===== config.mk =====
export PLATFORM = ihp-sg13g2
export DESIGN_NAME = rotate_cmd_unit_flat
export DESIGN_NICKNAME = d
export VERILOG_FILES = /design/src/rtl/rotate_pkg.sv /design/src/rtl/rotate_cmd_unit_if.sv /design/src/rtl/multifunction_shifter_16.sv /design/src/rtl/rot_cmd_fifo.sv /design/src/rtl/rotate_cmd_unit.sv /design/src/flat_wrapper.sv
export SDC_FILE = /design/constraint.sdc
export NUM_CORES = 1
export LEC_CHECK = 0
export BUFFER_PORTS_ARGS = -buffer_cell sg13g2_buf_2
export CAP_MARGIN = 25
export CORE_MARGIN = 35
export CORE_UTILIZATION = 45
export DETAILED_ROUTE_END_ITERATION = 10
export HOLD_SLACK_MARGIN = 0.05
export SYNTH_ARGS = -nofsm -noshare
export SYNTH_HDL_FRONTEND = slang
export SYNTH_SLANG_ARGS = --single-unit

===== constraint.sdc =====
create_clock -name clk -period 2.03 [get_ports clk]
set_input_delay 0 -clock clk [delete_from_list [all_inputs] [get_ports clk]]
set_output_delay 0 -clock clk [all_outputs]
set_load 0.01 [all_outputs]

===== src/rtl/rotate_pkg.sv =====
// -----------------------------------------------------------------------------
// rotate_pkg
// Shared constants and types for the 16-bit rotator front-ends.
//   WIDTH / AMT_W : data word width and rotate-amount width
//   CMD_W         : width of one packed rotate command
//   rot_dir_e     : rotate direction encoding (ROT_R = 0, ROT_L = 1)
//   rot_cmd_t     : packed command {lr, amt, data}
// -----------------------------------------------------------------------------
package rotate_pkg;

  localparam int WIDTH = 16;
  localparam int AMT_W = 4;
  localparam int CMD_W = WIDTH + AMT_W + 1;

  typedef enum logic {
    ROT_R = 1'b0,
    ROT_L = 1'b1
  } rot_dir_e;

  typedef struct packed {
    rot_dir_e           lr;
    logic [AMT_W-1:0]   amt;
    logic [WIDTH-1:0]   data;
  } rot_cmd_t;

endpackage


===== src/rtl/rotate_cmd_unit_if.sv =====
// -----------------------------------------------------------------------------
// rotate_cmd_unit_if
// Command-in / result-out handshake bundle of rotate_cmd_unit.
//   in_valid/in_ready/in_data/in_amt/in_lr : command port (valid/ready)
//   out_valid/out_ready/out_data           : result port (valid/ready)
//   level                                  : command FIFO occupancy
// Modports: master = producer/consumer side, slave = the rotate unit.
// -----------------------------------------------------------------------------
interface rotate_cmd_unit_if #(
  parameter int DEPTH = 4
);

  localparam int LVL_W = $clog2(DEPTH + 1);

  logic                           in_valid;
  logic                           in_ready;
  logic [rotate_pkg::WIDTH-1:0]   in_data;
  logic [rotate_pkg::AMT_W-1:0]   in_amt;
  logic                           in_lr;
  logic                           out_valid;
  logic                           out_ready;
  logic [rotate_pkg::WIDTH-1:0]   out_data;
  logic [LVL_W-1:0]               level;

  modport master (
    output in_valid, in_data, in_amt, in_lr, out_ready,
    input  in_ready, out_valid, out_data, level
  );

  modport slave (
    input  in_valid, in_data, in_amt, in_lr, out_ready,
    output in_ready, out_valid, out_data, level
  );

endinterface


===== src/rtl/multifunction_shifter_16.sv =====
// -----------------------------------------------------------------------------
// multifunction_shifter_16
// Combinational 16-bit rotator.
//   a_i   : input word
//   amt_i : rotate amount 0..15
//   lr_i  : 0 = rotate right, 1 = rotate left
//   y_o   : rotated word (pure bit permutation of a_i)
// -----------------------------------------------------------------------------
module multifunction_shifter_16 (
  input  logic [15:0] a_i,
  input  logic [3:0]  amt_i,
  input  logic        lr_i,
  output logic [15:0] y_o
);

  logic [31:0] dbl;

  // Shifting a doubled copy of the word makes the wrapped bits fall into
  // the half that is kept, so one shifter serves both directions.
  always_comb begin
    if (lr_i) begin
      dbl = {a_i, a_i} << amt_i;
      y_o = dbl[31:16];
    end else begin
      dbl = {a_i, a_i} >> amt_i;
      y_o = dbl[15:0];
    end
  end

endmodule


===== src/rtl/rot_cmd_fifo.sv =====
// -----------------------------------------------------------------------------
// rot_cmd_fifo
// Parameterised synchronous FIFO for shifter front-ends.
//   clk, rst_n : clock, synchronous active-low reset
//   push_i     : write wdata_i (caller guarantees !full_o)
//   pop_i      : advance read pointer (caller guarantees !empty_o)
//   rdata_o    : current head entry (first-word fall-through)
//   full_o     : level_o == DEPTH
//   empty_o    : level_o == 0
//   level_o    : current occupancy 0..DEPTH
// DEPTH must be a power of two so pointers wrap naturally.
// -----------------------------------------------------------------------------
module rot_cmd_fifo #(
  parameter  int DATA_W = 8,
  parameter  int DEPTH  = 4,
  localparam int PTR_W  = $clog2(DEPTH),
  localparam int LVL_W  = $clog2(DEPTH + 1)
) (
  input  logic              clk,
  input  logic              rst_n,
  input  logic              push_i,
  input  logic [DATA_W-1:0] wdata_i,
  input  logic              pop_i,
  output logic [DATA_W-1:0] rdata_o,
  output logic              full_o,
  output logic              empty_o,
  output logic [LVL_W-1:0]  level_o
);

  logic [DATA_W-1:0] mem_q [DEPTH];
  logic [PTR_W-1:0]  wr_ptr_q, wr_ptr_d;
  logic [PTR_W-1:0]  rd_ptr_q, rd_ptr_d;
  logic [LVL_W-1:0]  level_q, level_d;

  // NOTE: the payload array has no reset; occupancy is tracked by level_q,
  // so stale entries are never observed and the array maps to plain storage.
  always_ff @(posedge clk) begin
    if (push_i) begin
      mem_q[wr_ptr_q] <= wdata_i;
    end
  end

  // NOTE: every always_comb output gets a default first so no path leaves it
  // unassigned, which would otherwise infer a latch.
  always_comb begin
    wr_ptr_d = wr_ptr_q;
    rd_ptr_d = rd_ptr_q;
    level_d  = level_q;
    if (push_i) wr_ptr_d = wr_ptr_q + PTR_W'(1);
    if (pop_i)  rd_ptr_d = rd_ptr_q + PTR_W'(1);
    case ({push_i, pop_i})
      2'b10:   level_d = level_q + LVL_W'(1);
      2'b01:   level_d = level_q - LVL_W'(1);
      default: level_d = level_q;
    endcase
  end

  // NOTE: state registers use non-blocking assignments so every flop samples
  // the pre-edge values regardless of process ordering.
  always_ff @(posedge clk) begin
    if (!rst_n) begin
      wr_ptr_q <= '0;
      rd_ptr_q <= '0;
      level_q  <= '0;
    end else begin
      wr_ptr_q <= wr_ptr_d;
      rd_ptr_q <= rd_ptr_d;
      level_q  <= level_d;
    end
  end

  assign rdata_o = mem_q[rd_ptr_q];
  assign full_o  = (level_q == LVL_W'(DEPTH));
  assign empty_o = (level_q == '0);
  assign level_o = level_q;

endmodule


===== src/rtl/rotate_cmd_unit.sv =====
// -----------------------------------------------------------------------------
// rotate_cmd_unit
// Buffered, handshaked front-end for multifunction_shifter_16. Commands are
// queued in rot_cmd_fifo; the FIFO head feeds the rotator and the result is
// registered into a valid/ready output stage.
//   clk   : single clock
//   rst_n : synchronous active-low reset
//   bus   : rotate_cmd_unit_if.slave (command port, result port, level)
// -----------------------------------------------------------------------------
module rotate_cmd_unit
  import rotate_pkg::*;
#(
  parameter int DEPTH = 4
) (
  input  logic               clk,
  input  logic               rst_n,
  rotate_cmd_unit_if.slave   bus
);

  rot_cmd_t           push_cmd;
  rot_cmd_t           head_cmd;
  logic               fifo_full;
  logic               fifo_empty;
  logic               push;
  logic               load;
  logic [WIDTH-1:0]   rot_y;

  logic               out_valid_q, out_valid_d;
  logic [WIDTH-1:0]   out_data_q,  out_data_d;

  assign push_cmd.lr   = rot_dir_e'(bus.in_lr);
  assign push_cmd.amt  = bus.in_amt;
  assign push_cmd.data = bus.in_data;

  // A full FIFO refuses commands even when a pop happens this cycle, and the
  // port is held off while reset is asserted.
  assign bus.in_ready = !fifo_full && rst_n;
  assign push         = bus.in_valid && bus.in_ready;

  // The output register accepts a new result when empty or being drained.
  assign load = !fifo_empty && (!out_valid_q || bus.out_ready);

  rot_cmd_fifo #(
    .DATA_W (CMD_W),
    .DEPTH  (DEPTH)
  ) u_fifo (
    .clk     (clk),
    .rst_n   (rst_n),
    .push_i  (push),
    .wdata_i (push_cmd),
    .pop_i   (load),
    .rdata_o (head_cmd),
    .full_o  (fifo_full),
    .empty_o (fifo_empty),
    .level_o (bus.level)
  );

  multifunction_shifter_16 u_rot (
    .a_i   (head_cmd.data),
    .amt_i (head_cmd.amt),
    .lr_i  (head_cmd.lr),
    .y_o   (rot_y)
  );

  always_comb begin
    out_valid_d = out_valid_q;
    out_data_d  = out_data_q;
    if (load) begin
      out_valid_d = 1'b1;
      out_data_d  = rot_y;
    end else if (out_valid_q && bus.out_ready) begin
      out_valid_d = 1'b0;
    end
  end

  always_ff @(posedge clk) begin
    if (!rst_n) begin
      out_valid_q <= 1'b0;
      out_data_q  <= '0;
    end else begin
      out_valid_q <= out_valid_d;
      out_data_q  <= out_data_d;
    end
  end

  assign bus.out_valid = out_valid_q;
  assign bus.out_data  = out_data_q;

endmodule


===== src/flat_wrapper.sv =====
// flat-port wrapper written by rule: the top's interface ports become plain ports
module rotate_cmd_unit_flat import rotate_pkg::*;
#(
  parameter int DEPTH = 4
)
  (clk, rst_n, bus_in_valid, bus_in_data, bus_in_amt, bus_in_lr, bus_out_ready, bus_in_ready, bus_out_valid, bus_out_data, bus_level);
  rotate_cmd_unit_if #(.DEPTH(DEPTH)) bus_i ();
  input  logic clk;
  input  logic rst_n;
  input wire logic [$bits(bus_i.in_valid)-1:0] bus_in_valid;
  input wire logic [$bits(bus_i.in_data)-1:0] bus_in_data;
  input wire logic [$bits(bus_i.in_amt)-1:0] bus_in_amt;
  input wire logic [$bits(bus_i.in_lr)-1:0] bus_in_lr;
  input wire logic [$bits(bus_i.out_ready)-1:0] bus_out_ready;
  output wire logic [$bits(bus_i.in_ready)-1:0] bus_in_ready;
  output wire logic [$bits(bus_i.out_valid)-1:0] bus_out_valid;
  output wire logic [$bits(bus_i.out_data)-1:0] bus_out_data;
  output wire logic [$bits(bus_i.level)-1:0] bus_level;
  assign bus_i.in_valid = bus_in_valid;
  assign bus_i.in_data = bus_in_data;
  assign bus_i.in_amt = bus_in_amt;
  assign bus_i.in_lr = bus_in_lr;
  assign bus_i.out_ready = bus_out_ready;
  assign bus_in_ready = bus_i.in_ready;
  assign bus_out_valid = bus_i.out_valid;
  assign bus_out_data = bus_i.out_data;
  assign bus_level = bus_i.level;
  rotate_cmd_unit #(.DEPTH(DEPTH)) u_core (.clk(clk), .rst_n(rst_n), .bus(bus_i));
endmodule

Word-level counts from Yosys, hierarchy flattened
Memories as Yosys holds them, arrays and structs flattened. A register that Yosys moved wholly into a read port is not among the register bits. Index checks and enable logic that the tools add are counted.

$add $sub $neg: 4. Eq/ne operators: 3. Shift operators: 2. Muxes and demuxes: 8. Reduce and logical (&&, ||, !) cells: 11.

Operators with widths (count): << shifter 32 x 4 -> 32 bit (1); right shift 32 x 4 -> 16 bit (1); 2-to-1 mux 16 bit (1); one-hot mux 3 bit (2 select lines) (1); adder 2 x 1 -> 2 bit, second input constant (2); logical AND 1 bit (4); 2-to-1 mux 1 bit (4); 2-to-1 mux 2 bit (2); nonzero test 2 bit (2); adder 3 x 1 -> 3 bit, second input constant (1); == test 3 bit, second input constant (1); zero test 1 bit (3); zero test 3 bit (1); subtractor 3 x 1 -> 3 bit, second input constant (1); == test 2 x 1 -> 1 bit, second input constant (1); == test 2 bit, second input constant (1); logical OR 1 bit (1).

Register bits: 24. Memory bits (writable): 84. Output and inout port bits: 21. Memories: 1.

Memory list: u_core.u_fifo.mem_q (words 4, width 21, read ports 1, clocked after memory_dff 1, write ports 1, RTL line rot_cmd_fifo.sv:30) `logic [DATA_W-1:0] mem_q [DEPTH];`.

Depth between registers and ports, before layout
Gate-level depths: netlist of run 1.

Depth in word-level cells: 6. Depth in mapped cells: 9. Mapped depth without buffers: 6.

Cells and area by module
Synthesis of run 1 repeated with hierarchy kept, for this count alone.

Cell total of the unflattened synthesis: 501. Area total of the unflattened synthesis: 12129.4 µm².

Modules (own cells, without submodules): rot_cmd_fifo (times used 1, cells an instance 249, area an instance 7500.7 µm²); multifunction_shifter_16 (times used 1, cells an instance 175, area an instance 3052.0 µm²); rotate_cmd_unit (times used 1, cells an instance 77, area an instance 1576.7 µm²).

Worst setup path after synthesis of run 1
OpenSTA, ideal clock, no wires.

Path type: register -> register. From: register (tool-made name). To: register u_core.out_data_q[15], in the netlist u_core.bus.out_data[15]. Library setup time: 0.127 ns. Arrival: 1.273 ns. Required time: 1.903 ns. Setup slack: 0.630 ns. Stages on the path, launching flop included: 9. Buffers on the path: 4. Path through: dfrbpq_1 buf_8 buf_8 mux4_1 buf_4 buf_4 mux4_1 a221oi_1 a21oi_1.

RTL lines: end signal, assigned (RTL line rotate_cmd_unit.sv:82) `out_data_q <= out_data_d;`; end, declared (RTL line rotate_cmd_unit.sv:29) `logic [WIDTH-1:0] out_data_q, out_data_d;`.

==> impl_results.md, run 1 <==
- Outcome: finished, violations left
- Failing checks: fanout limit
- Number of clock buffers inserted by TritonCTS: 17
- Placed instance count: between 600 and 700
- Number of antenna violations at the first check in global routing: 0
- Max-Slew Margin vs Limit: 0.8138
- Sum Neg Setup Slack: 0 ns
- Max stage delay on crit path: between 0.3 and 0.4 ns
- Total setup buffers inserted after CTS: 0
- Initial core utilization: 0.4659
- Number of antenna-violating nets in the routed design: 0
- Area of all placed cells without fillers: 13770 µm²
- Area growth, synth to finish: 19.32%
- Min Tclk post-route: between 1.5 and 2 ns
- Antenna Diode Count: 0
- Worst Tran Pin Value: approximately 0.47 ns
- Routed wl Metal3: ~9700 µm
- Total grt overflow: 0
- Number of synthesis warnings: 1
- Die Footprint: approximately 53000 µm²
- Clock tree from TritonCTS: built
- Tapcell count: 0
- Number of max-slew violations in the final report: 0
- Placement row count: 41
- Share of final-layout standard cells stronger than drive strength 1: 0.1280
- Instance count of the mapped netlist: 459
- Element type at the critical path start: register
- Instance area after placement: about 13000 µm²
- WHS: 0.2718 ns
- All-layer global routing usage: 0.05418
- Critical-path cell with the highest stage delay: mux4_1
- Latest clock arrival within the worst-skew pair: roughly 0.30 ns
- Pins over their fanout limit: 1
- Via count: 4220
- Maximum number of pins on one net before global-route repair: 17
- Maximum root-to-sink buffer count: 2
- Multi-input combinational cell area: roughly 5500 µm²
- Critical path arrival: approximately 2.0 ns
- Boundary Pins: between 40 and 50
- Leading post-synthesis cells by cell area: dfrbpq_1 47%, mux2_1 19%, mux4_1 17%, a21oi_1 2.8%, a221oi_1 2.0%
- First-pass iteration count of the detailed router: 4
- Post-synthesis sequential element count: 110
- Setup Viol. Count Final: 0
- Number of design-rule violations left by the first detailed-router iteration: roughly 150
- Setup repair after global routing missed its margin: no
- Max VDD drop: a little over 7 mV
- Number of global-route vias before repair: around 4700
- Critical path fanouts, max: 8
- Final HPWL DP: around 17000 µm
- Share of synthesized area occupied by flip-flops and latches: 0.4669
- Routed length on Metal2: between 10000 and 15000 µm
- Mean number of vias per cell: 6.280
- Routed length on Metal4: ~270 µm
- Total number of H-tree levels: 4
- Dominant cell by count in the synthesized netlist: mux2_1
- CP Cell Sequence: buf_1 > mux4_1 > buf_1 > mux4_1 > mux2_1 > and2_1 > a221oi_1 > a21oi_1
- Top cell type by total area after synthesis: dfrbpq_1
- Post-synth top area share: 0.4669
- Average routed wire per standard cell: approximately 31 µm
- Final Hold Fails: 0
- CTS Root Buffer Type: buf_8
- # port buffers: between 40 and 50
- Finished Core Util: 0.5559
- Most instantiated cells after synthesis: 122 x mux2_1, 110 x dfrbpq_1, 50 x mux4_1
- Post-synth top flop: dfrbpq_1
- Worst setup slack before clock tree synthesis: around 0.20 ns
- Final Cycle Share: 0.9035
- Final Routed Wirelength: 21120 µm
- Number of violations of the max-capacitance limit: 0
- Per-instance average area after synthesis: 25.14 µm²
- Highest Clock Rate: 545.2 MHz
- First-pass GRT wire length: roughly 33000 µm
- Critical Setup Path Class: reg2reg
- Sort of element at the end of the critical path: register
- DRC violation count after routing: 0
- Die H: 230.2 µm
- Tot Pwr: 10.02 mW
- Layout Cells excl Fill: ~670
- Number of clock sinks seen by CTS: 110
- CP required: 2.21 ns
- Setup skew after layout: slightly above 0.009 ns
- Type of the worst min-delay path: in2reg
- Clock slew at reported path FFs: roughly 0.03 ns
- Count of filler cells inserted in the layout: 1245
- Global placement routability congestion: 0.5257
- Die width: roughly 230 µm
- Post-synthesis instance area: between 10000 and 15000 µm²
- Fin worst setup slack: ~0.20 ns
- Number of unique standard cell types used by synthesis: 29
- Floorplan core area: roughly 25000 µm²
- Power density over cell area: between 700 and 800 nW/µm²
- Leakage: 790.7 nW
- Final #Nets: between 600 and 700
- Area taken by flip-flops and latches: ~5400 µm²
[kinds of logic after synthesis]
group / synth area share
xor+xnor: 0.007546
flops: 0.4669
compound gates: 0.06430
buf+inv: 0.05644
simple gates: 0.03521
mux: 0.3690
other cells: 0.0006288
[worst max-delay path: cells and delay by family (launching register included)]
kind	cells	cell delay, ns
buf+inv	2	0.34
simple gates	1	0.10
mux	3	0.75
flops	1	0.31
compound gates	2	0.20
[layout make-up]
| class | instances | area share |
|---|---|---|
| Sequential cell | 110 | 0.3913 |
| Inverter | 3 | 0.001318 |
| Tie cell | 110 | 0.05797 |
| Multi-Input combinational cell | 302 | 0.3989 |
| Clock inverter | 2 | 0.0007905 |
| Timing Repair Buffer | 128 | 0.09526 |
| Clock buffer | 17 | 0.05441 |
[path summary, 6_finish.rpt]
kind | cells after the start | startpoint | end | slack (ns)
worst min register to register | 1 | u_core.u_fifo.mem_q[2][17] | u_core.u_fifo.mem_q[2][17] | 0.32
worst min-delay path | 4 | bus_out_ready | u_core.bus.out_valid | 0.27
worst max-delay path | 8 | register | u_core.bus.out_data[14] | 0.20
worst max register to register | 8 | register | u_core.bus.out_data[14] | 0.20
[sequential cells by signal, summed over array words and instances (netlist names), named ones only]
name and cells:
u_core.u_fifo.wr_ptr_q 2, u_core.u_fifo.rd_ptr_q 2, u_core.bus.out_data 16, u_core.u_fifo.level_o 3
u_core.u_fifo.mem_q 84, u_core.bus.out_valid 1
[placed cells by master (no fill, tap or decap), types with 16 or more instances in the layout]
| cell type | count |
|---|---|
| buf_2 | 53 |
| a221oi_1 | 16 |
| o21ai_1 | 19 |
| mux4_1 | 50 |
| dfrbpq_1 | 110 |
| mux2_1 | 122 |
| a21oi_1 | 36 |
| and2_1 | 19 |
| dlygate4sd3_1 | 24 |
| buf_16 | 16 |
| buf_1 | 44 |
| tiehi | 110 |
[routing by layer]
metal   vias to the layer above  GRT usage  part of all wire
Metal5                        -          0            0.0014
Metal4                        2  0.0005761             0.013
Metal3                       37    0.09000              0.46
Metal2                     1959     0.1301              0.53
Metal1                     2222          -                 -
[repair_timing]
| action | in CTS | in global routing |
|---|---|---|
| hold endpoints to repair | 100 | 0 |
| hold buffers | 24 | 0 |
| gates resized for setup | 0 | 0 |
[power breakdown]
| part | internal, mW | switching, mW | total [mW] |
|---|---|---|---|
| registers | 3.64 | 0.209 | 3.85 |
| logic | 2.35 | 2.04 | 4.39 |
| clock network | 1.18 | 0.595 | 1.78 |
| total | 7.18 | 2.84 | 10.0 |
Power figures use the tool's default switching activity.
==> run 2: changes to the inputs <==
--- a/config.mk
+++ b/config.mk
@@ -13,4 +13,5 @@
 export HOLD_SLACK_MARGIN = 0.05
 export SYNTH_ARGS = -nofsm -noshare
 export SYNTH_HDL_FRONTEND = slang
+export SYNTH_HIERARCHICAL = 1
 export SYNTH_SLANG_ARGS = --single-unit
==> impl_results.md, run 2 <==
- Global placement routability congestion: 0.5023 (-4.5%)
- Post-synth top flop: dfrbpq_1
- Number of synthesis warnings: 6 (+5)
- Clock tree from TritonCTS: built
- Critical path arrival: 2.11 ns (+0.10 ns)
- Placement row count: 42 (+2.4%)
- Count of filler cells inserted in the layout: 1343 (+7.9%)
- Outcome: finished, violations left
- Number of clock sinks seen by CTS: 110 (unchanged)
- Setup skew after layout: 0.01095 ns (+0.001626 ns)
- Maximum number of pins on one net before global-route repair: 17 (unchanged)
- Share of synthesized area occupied by flip-flops and latches: 0.4443 (-0.02264)
- Worst Tran Pin Value: 0.4445 ns (-0.02238 ns)
- Top cell type by total area after synthesis: dfrbpq_1
- Max-Slew Margin vs Limit: 0.8227 (+0.008926)
- Mean number of vias per cell: 6.376 (+1.5%)
- Clock slew at reported path FFs: 0.03 ns (about the same)
- Final Hold Fails: 0 (unchanged)
- Maximum root-to-sink buffer count: 2 (unchanged)
- CTS Root Buffer Type: buf_8
- Final Routed Wirelength: 22280 µm (+5.5%)
- Final HPWL DP: 17320 µm (+2.8%)
- Total number of H-tree levels: 4 (unchanged)
- Area growth, synth to finish: 17.99%
- Setup Viol. Count Final: 0 (unchanged)
- Failing checks: fanout limit
- Highest Clock Rate: 520.9 MHz (-4.5%)
- All-layer global routing usage: 0.05425 (+0.00007380)
- Post-synthesis sequential element count: 110 (unchanged)
- Setup repair after global routing missed its margin: no
- Most instantiated cells after synthesis: 110 x dfrbpq_1, 104 x mux2_1, 53 x mux4_1
- Floorplan core area: 25990 µm² (+4.9%)
- Critical Setup Path Class: reg2reg
- Final Cycle Share: 0.9456 (+0.04216)
- Boundary Pins: 46 (unchanged)
- Initial core utilization: 0.4668 (+0.0009293)
- Sort of element at the end of the critical path: register
- Per-instance average area after synthesis: 24.21 µm² (-3.7%)
- Routed length on Metal4: 555 µm (+100%)
- Routed wl Metal3: 10130 µm (+4.9%)
- Total grt overflow: 0 (unchanged)
- CP required: 2.22 ns (about the same)
- Post-synth top area share: 0.4443 (-0.02264)
- Final #Nets: 751 (+7.7%)
- DRC violation count after routing: 0 (unchanged)
- Element type at the critical path start: register
- Leading post-synthesis cells by cell area: dfrbpq_1 44%, mux4_1 17%, mux2_1 16%, a22oi_1 4.0%, and2_1 3.4%
- Number of global-route vias before repair: 4909 (+4.6%)
- Die H: 234.2 µm (+1.8%)
- Number of flip-flops under the largest register name: 84 (unchanged)
- Min Tclk post-route: 1.920 ns (+0.08559 ns)
- Via count: 4629 (+9.7%)
- Number of violations of the max-capacitance limit: 0 (unchanged)
- Share of final-layout standard cells stronger than drive strength 1: 0.1460 (+0.01803)
- Top library cells by usage in the layout, fill and taps aside: 110 x dfrbpq_1, 110 x tiehi, 104 x mux2_1, 58 x buf_2, 56 x buf_1
- Number of clock buffers inserted by TritonCTS: 17 (unchanged)
- Antenna Diode Count: 0 (unchanged)
- Number of antenna-violating nets in the routed design: 0 (unchanged)
- Sum Neg Setup Slack: 0 ns (unchanged)
- Routed length on Metal2: 11590 µm (+3.8%)
- Number of max-slew violations in the final report: 0 (unchanged)
- Number of antenna violations at the first check in global routing: 0 (unchanged)
- Average routed wire per standard cell: 30.68 µm (-2.4%)
- Tapcell count: 0 (unchanged)
- Instance count of the mapped netlist: 501 (+9.2%)
- Number of design-rule violations left by the first detailed-router iteration: 219 (+44%)
- Pins over their fanout limit: 1 (unchanged)
- Largest Register: u_core/u_fifo/mem_q
- Number of unique standard cell types used by synthesis: 28 (-3.4%)
- First-pass iteration count of the detailed router: 4 (unchanged)
- Dominant cell by count in the synthesized netlist: dfrbpq_1
- Type of the worst min-delay path: in2reg
- Die Footprint: 54850 µm² (+3.5%)
- Critical path fanouts, max: 7 (-1)
- First-pass GRT wire length: 34650 µm (+6.3%)
- Post-synthesis instance area: 12130 µm² (+5.1%)
- Die width: 234.2 µm (+1.8%)
- # port buffers: 45 (unchanged)
- Latest clock arrival within the worst-skew pair: 0.31 ns (about the same)
[run 2: final timing paths]
check / startpoint / end / slack [ns] / depth (start not counted)
max: register / u_core/bus.out_data[0] / 0.11 / 8
min: bus_in_valid / u_core/u_fifo/wr_ptr_q[1] / 0.12 / 5
max reg2reg: register / u_core/bus.out_data[0] / 0.11 / 8
min reg2reg: u_core/u_fifo/mem_q[2][16] / u_core/u_fifo/mem_q[2][16] / 0.32 / 1
[run 2: metal layers]
layer   track usage  vias up  part of all wire
Metal5            0        -                 0
Metal4            0        0             0.025
Metal3      0.08869       93              0.45
Metal2       0.1326     2154              0.52
Metal1            -     2382                 -
[run 2: cells by family (layout without fill, tap and decap cells)]
family / Yosys count / in the layout / share of synthesized area
AO/OA/AOI/OAI: 46 / 46 / 0.04100
XOR/XNOR: 6 / 6 / 0.007180
buffers and inverters: 50 / 167 / 0.06866
flip-flops: 110 / 110 / 0.4443
multiplexers: 174 / 174 / 0.3500
other: 2 / 110 / 0.001197
AND/OR/NAND/NOR: 113 / 113 / 0.08766
[run 2: metrics by stage]
stage	util	cell area [µm²]	setup WS, ns	instances	hold WS [ns]
3_3_place_gp	0.5066	13170	0.1640	683	0.1925
6_report	0.5508	14310	0.1103	726	0.1188
2_1_floorplan	-	12910	0.2862	609	0.08523
4_1_cts	0.5503	14300	0.08593	725	0.08372
5_1_grt	0.5508	14310	0.008498	726	0.09979
3_5_place_dp	0.5066	13170	0.1195	683	0.2031
[run 2: area by class of cell]
class	instances	area, µm²	share of cell area
tie cells	110	798.3	0.05577
flip-flops and latches	110	5389	0.3765
clock inverters	2	10.89	0.0007606
inverters	3	16.33	0.001141
repair buffers	145	1452	0.1014
multi-input cells	339	5899	0.4121
clock buffers	17	749.3	0.05235
[run 2: critical path, cell delays in order (launching register included)]
cell and delay [ns]:
dfrbpq_1 0.32, buf_2 0.24, mux4_1 0.36, buf_1 0.15, mux4_1 0.28, a22oi_1 0.13
nand3_1 0.13, and2_1 0.10, mux2_1 0.11
[run 2: repair_timing]
action,4_1_cts,5_1_grt
endpoints found under the hold margin,86,0
setup endpoints to repair,0,6
gates resized for setup,0,2
hold buffers,23,0
setup buffers,0,1
Power of run 2 is not shown: default switching activity piles up to over one toggle a cycle in this logic, so the estimate is an artifact.
==> run 3: changes to the inputs <==
--- a/config.mk
+++ b/config.mk
@@ -5,12 +5,14 @@
 export SDC_FILE = /design/constraint.sdc
 export NUM_CORES = 1
 export LEC_CHECK = 0
+export ABC_CLOCK_PERIOD_IN_PS = 2029
 export BUFFER_PORTS_ARGS = -buffer_cell sg13g2_buf_2
 export CAP_MARGIN = 25
 export CORE_MARGIN = 35
 export CORE_UTILIZATION = 45
 export DETAILED_ROUTE_END_ITERATION = 10
 export HOLD_SLACK_MARGIN = 0.05
+export PLACE_DENSITY = 0.72
 export SYNTH_ARGS = -nofsm -noshare
 export SYNTH_HDL_FRONTEND = slang
 export SYNTH_HIERARCHICAL = 1
==> impl_results.md, run 3 (synthesized netlist as in run 2, its figures left out) <==
- # port buffers: 45 (unchanged)
- Critical path fanouts, max: 7 (unchanged)
- Critical path arrival: 2.12 ns (about the same)
- Number of clock sinks seen by CTS: 110 (unchanged)
- Min Tclk post-route: 1.934 ns (+0.01419 ns)
- Max stage delay on crit path: 0.36 ns (about the same)
- Clock slew at reported path FFs: 0.03 ns (about the same)
- R2R depth: 9 (+1)
- Outcome: finished, violations left
- Type of the worst min-delay path: in2reg
- Critical Setup Path Class: reg2reg
- DRC violation count after routing: 0 (unchanged)
- Tapcell count: 0 (unchanged)
- Mean number of vias per cell: 6.410 (+0.54%)
- Layout Cells excl Fill: 726 (unchanged)
- Sort of element at the end of the critical path: register
- Placed instance count: 680 (-0.44%)
- Number of max-slew violations in the final report: 0 (unchanged)
- Global placement routability congestion: 0.5002 (-0.42%)
- Die H: 234.2 µm (unchanged)
- Via count: 4654 (+0.54%)
- Final Routed Wirelength: 22030 µm (-1.1%)
- Clock tree from TritonCTS: built
- Final Cycle Share: 0.9526 (+0.006991)
- Boundary Pins: 46 (unchanged)
- Number of clock buffers inserted by TritonCTS: 17 (unchanged)
- Max-Slew Margin vs Limit: 0.8668 (+0.04405)
- Number of antenna violations at the first check in global routing: 0 (unchanged)
- Latest clock arrival within the worst-skew pair: 0.30 ns (about the same)
- CP Cell Sequence: buf_4 > buf_2 > mux4_1 > buf_1 > mux4_1 > a22oi_1 > nand3_1 > and2_1 > mux2_2
- Highest Clock Rate: 517.1 MHz (-0.73%)
- Share of final-layout standard cells stronger than drive strength 1: 0.1460 (unchanged)
- Number of design-rule violations left by the first detailed-router iteration: 233 (+6.4%)
- First-pass iteration count of the detailed router: 4 (unchanged)
- Number of global-route vias before repair: 4978 (+1.4%)
- Pins over their fanout limit: 1 (unchanged)
- Final HPWL DP: 17030 µm (-1.7%)
- Area growth, synth to finish: 18.17%
- Sum Neg Setup Slack: 0 ns (unchanged)
- Setup Viol. Count Final: 0 (unchanged)
- Total number of H-tree levels: 4 (unchanged)
- Floorplan core area: 25990 µm² (unchanged)
- Die width: 234.2 µm (unchanged)
- Element type at the critical path start: register
- Die Footprint: 54850 µm² (unchanged)
- Total grt overflow: 0 (unchanged)
- Number of antenna-violating nets in the routed design: 0 (unchanged)
- Maximum root-to-sink buffer count: 2 (unchanged)
- Largest Register: u_core/u_fifo/mem_q
- Multi-input combinational cell area: 5895 µm² (about the same)
- Final #Nets: 751 (unchanged)
- Setup skew after layout: 0.006171 ns (-0.004775 ns)
- Flop-to-flop setup slack: 0.1 ns (about the same)
- Worst reg2reg endpoint: u_core/bus.out_data[7]
- Worst min-delay path startpoint: bus_in_valid
- Instance count along the most critical hold path: 5 (unchanged)
- Worst Tran Pin Value: 0.3340 ns (-0.1104 ns)
- Area taken by flip-flops and latches: 5389 µm² (unchanged)
- Placement row count: 42 (unchanged)
- Final Hold Fails: 0 (unchanged)
- CP most frequent cell: mux4_1
- Initial core utilization: 0.4668 (unchanged)
- Count of filler cells inserted in the layout: 1314 (-2.2%)
- All-layer global routing usage: 0.05269 (-0.001562)
- CP required: 2.21 ns (about the same)
- Maximum number of pins on one net before global-route repair: 17 (unchanged)
- Hold EP: u_core/u_fifo/wr_ptr_q[1]
- Critical-path cell with the highest stage delay: mux4_1
- Number of violations of the max-capacitance limit: 0 (unchanged)
- First-pass GRT wire length: 33760 µm (-2.6%)
- Top library cells by usage in the layout, fill and taps aside: 110 x dfrbpq_1, 110 x tiehi, 104 x mux2_1, 58 x buf_2, 55 x buf_1
- Number of flip-flops under the largest register name: 84 (unchanged)
- Antenna Diode Count: 0 (unchanged)
- Average routed wire per standard cell: 30.35 µm (-1.1%)
- Setup repair after global routing missed its margin: no
- Finished Core Util: 0.5517 (+0.0008380)
- CTS Root Buffer Type: buf_8
- Failing checks: fanout limit
-- run 3: cell count changes in the layout (fill, tap and decap cells not counted) --
cell and delta:
buf_1 -1, nor2b_1 +1, buf_4 -1, buf_8 +2, nor2b_2 -1
-- run 3: worst max-delay path by stage --
stage                   from                 endpoint
floorplan           register   u_core/bus.out_data[6]
detailed placement  register  u_core/bus.out_data[11]
CTS                 register  u_core/bus.out_data[11]
finish              register   u_core/bus.out_data[7]
global placement    register  u_core/bus.out_data[11]
global route        register  u_core/bus.out_data[11]
-- run 3: layer usage --
metal	vias to the layer above	track usage	wire length [µm]
Metal3	117	0.08663	9939
Metal5	-	0	0
Metal4	0	0.001793	696
Metal1	2387	-	-
Metal2	2150	0.1264	11400
-- run 3: cell type report --
| type | instances | share of cell area |
|---|---|---|
| inverter | 3 | 0.001139 |
| sequential | 110 | 0.3759 |
| clock inverter | 2 | 0.0007594 |
| clock buffer | 17 | 0.05227 |
| tie | 110 | 0.05569 |
| multi-input combinational | 339 | 0.4112 |
| timing repair buffer | 145 | 0.1030 |
-- run 3: stage by stage --
stage,cell area [µm²],worst slack (ns),hold slack (ns)
6_report,14340,0.09615,0.1583
5_1_grt,14340,0.005825,0.1699
4_1_cts,14300,0.07919,0.1506
3_5_place_dp,13170,0.1108,0.2194
3_3_place_gp,13170,0.1499,0.2105
2_1_floorplan,12910,0.2862,0.08523
-- run 3: what timing repair did --
| action | CTS | global route |
|---|---|---|
| hold buffers | 23 | 0 |
| gates resized for setup | 0 | 2 |
| endpoints found under the setup margin | 0 | 8 |
| endpoints found under the hold margin | 89 | 0 |
| setup buffers | 0 | 4 |
-- run 3: critical path, delay by kind of cell, from the launching register on --
kind	cells	cell delay [ns]
compound gates	1	0.13
mux	3	0.75
flops	1	0.24
buf+inv	3	0.48
simple gates	2	0.20
Power of run 3 is left out for the same reason.
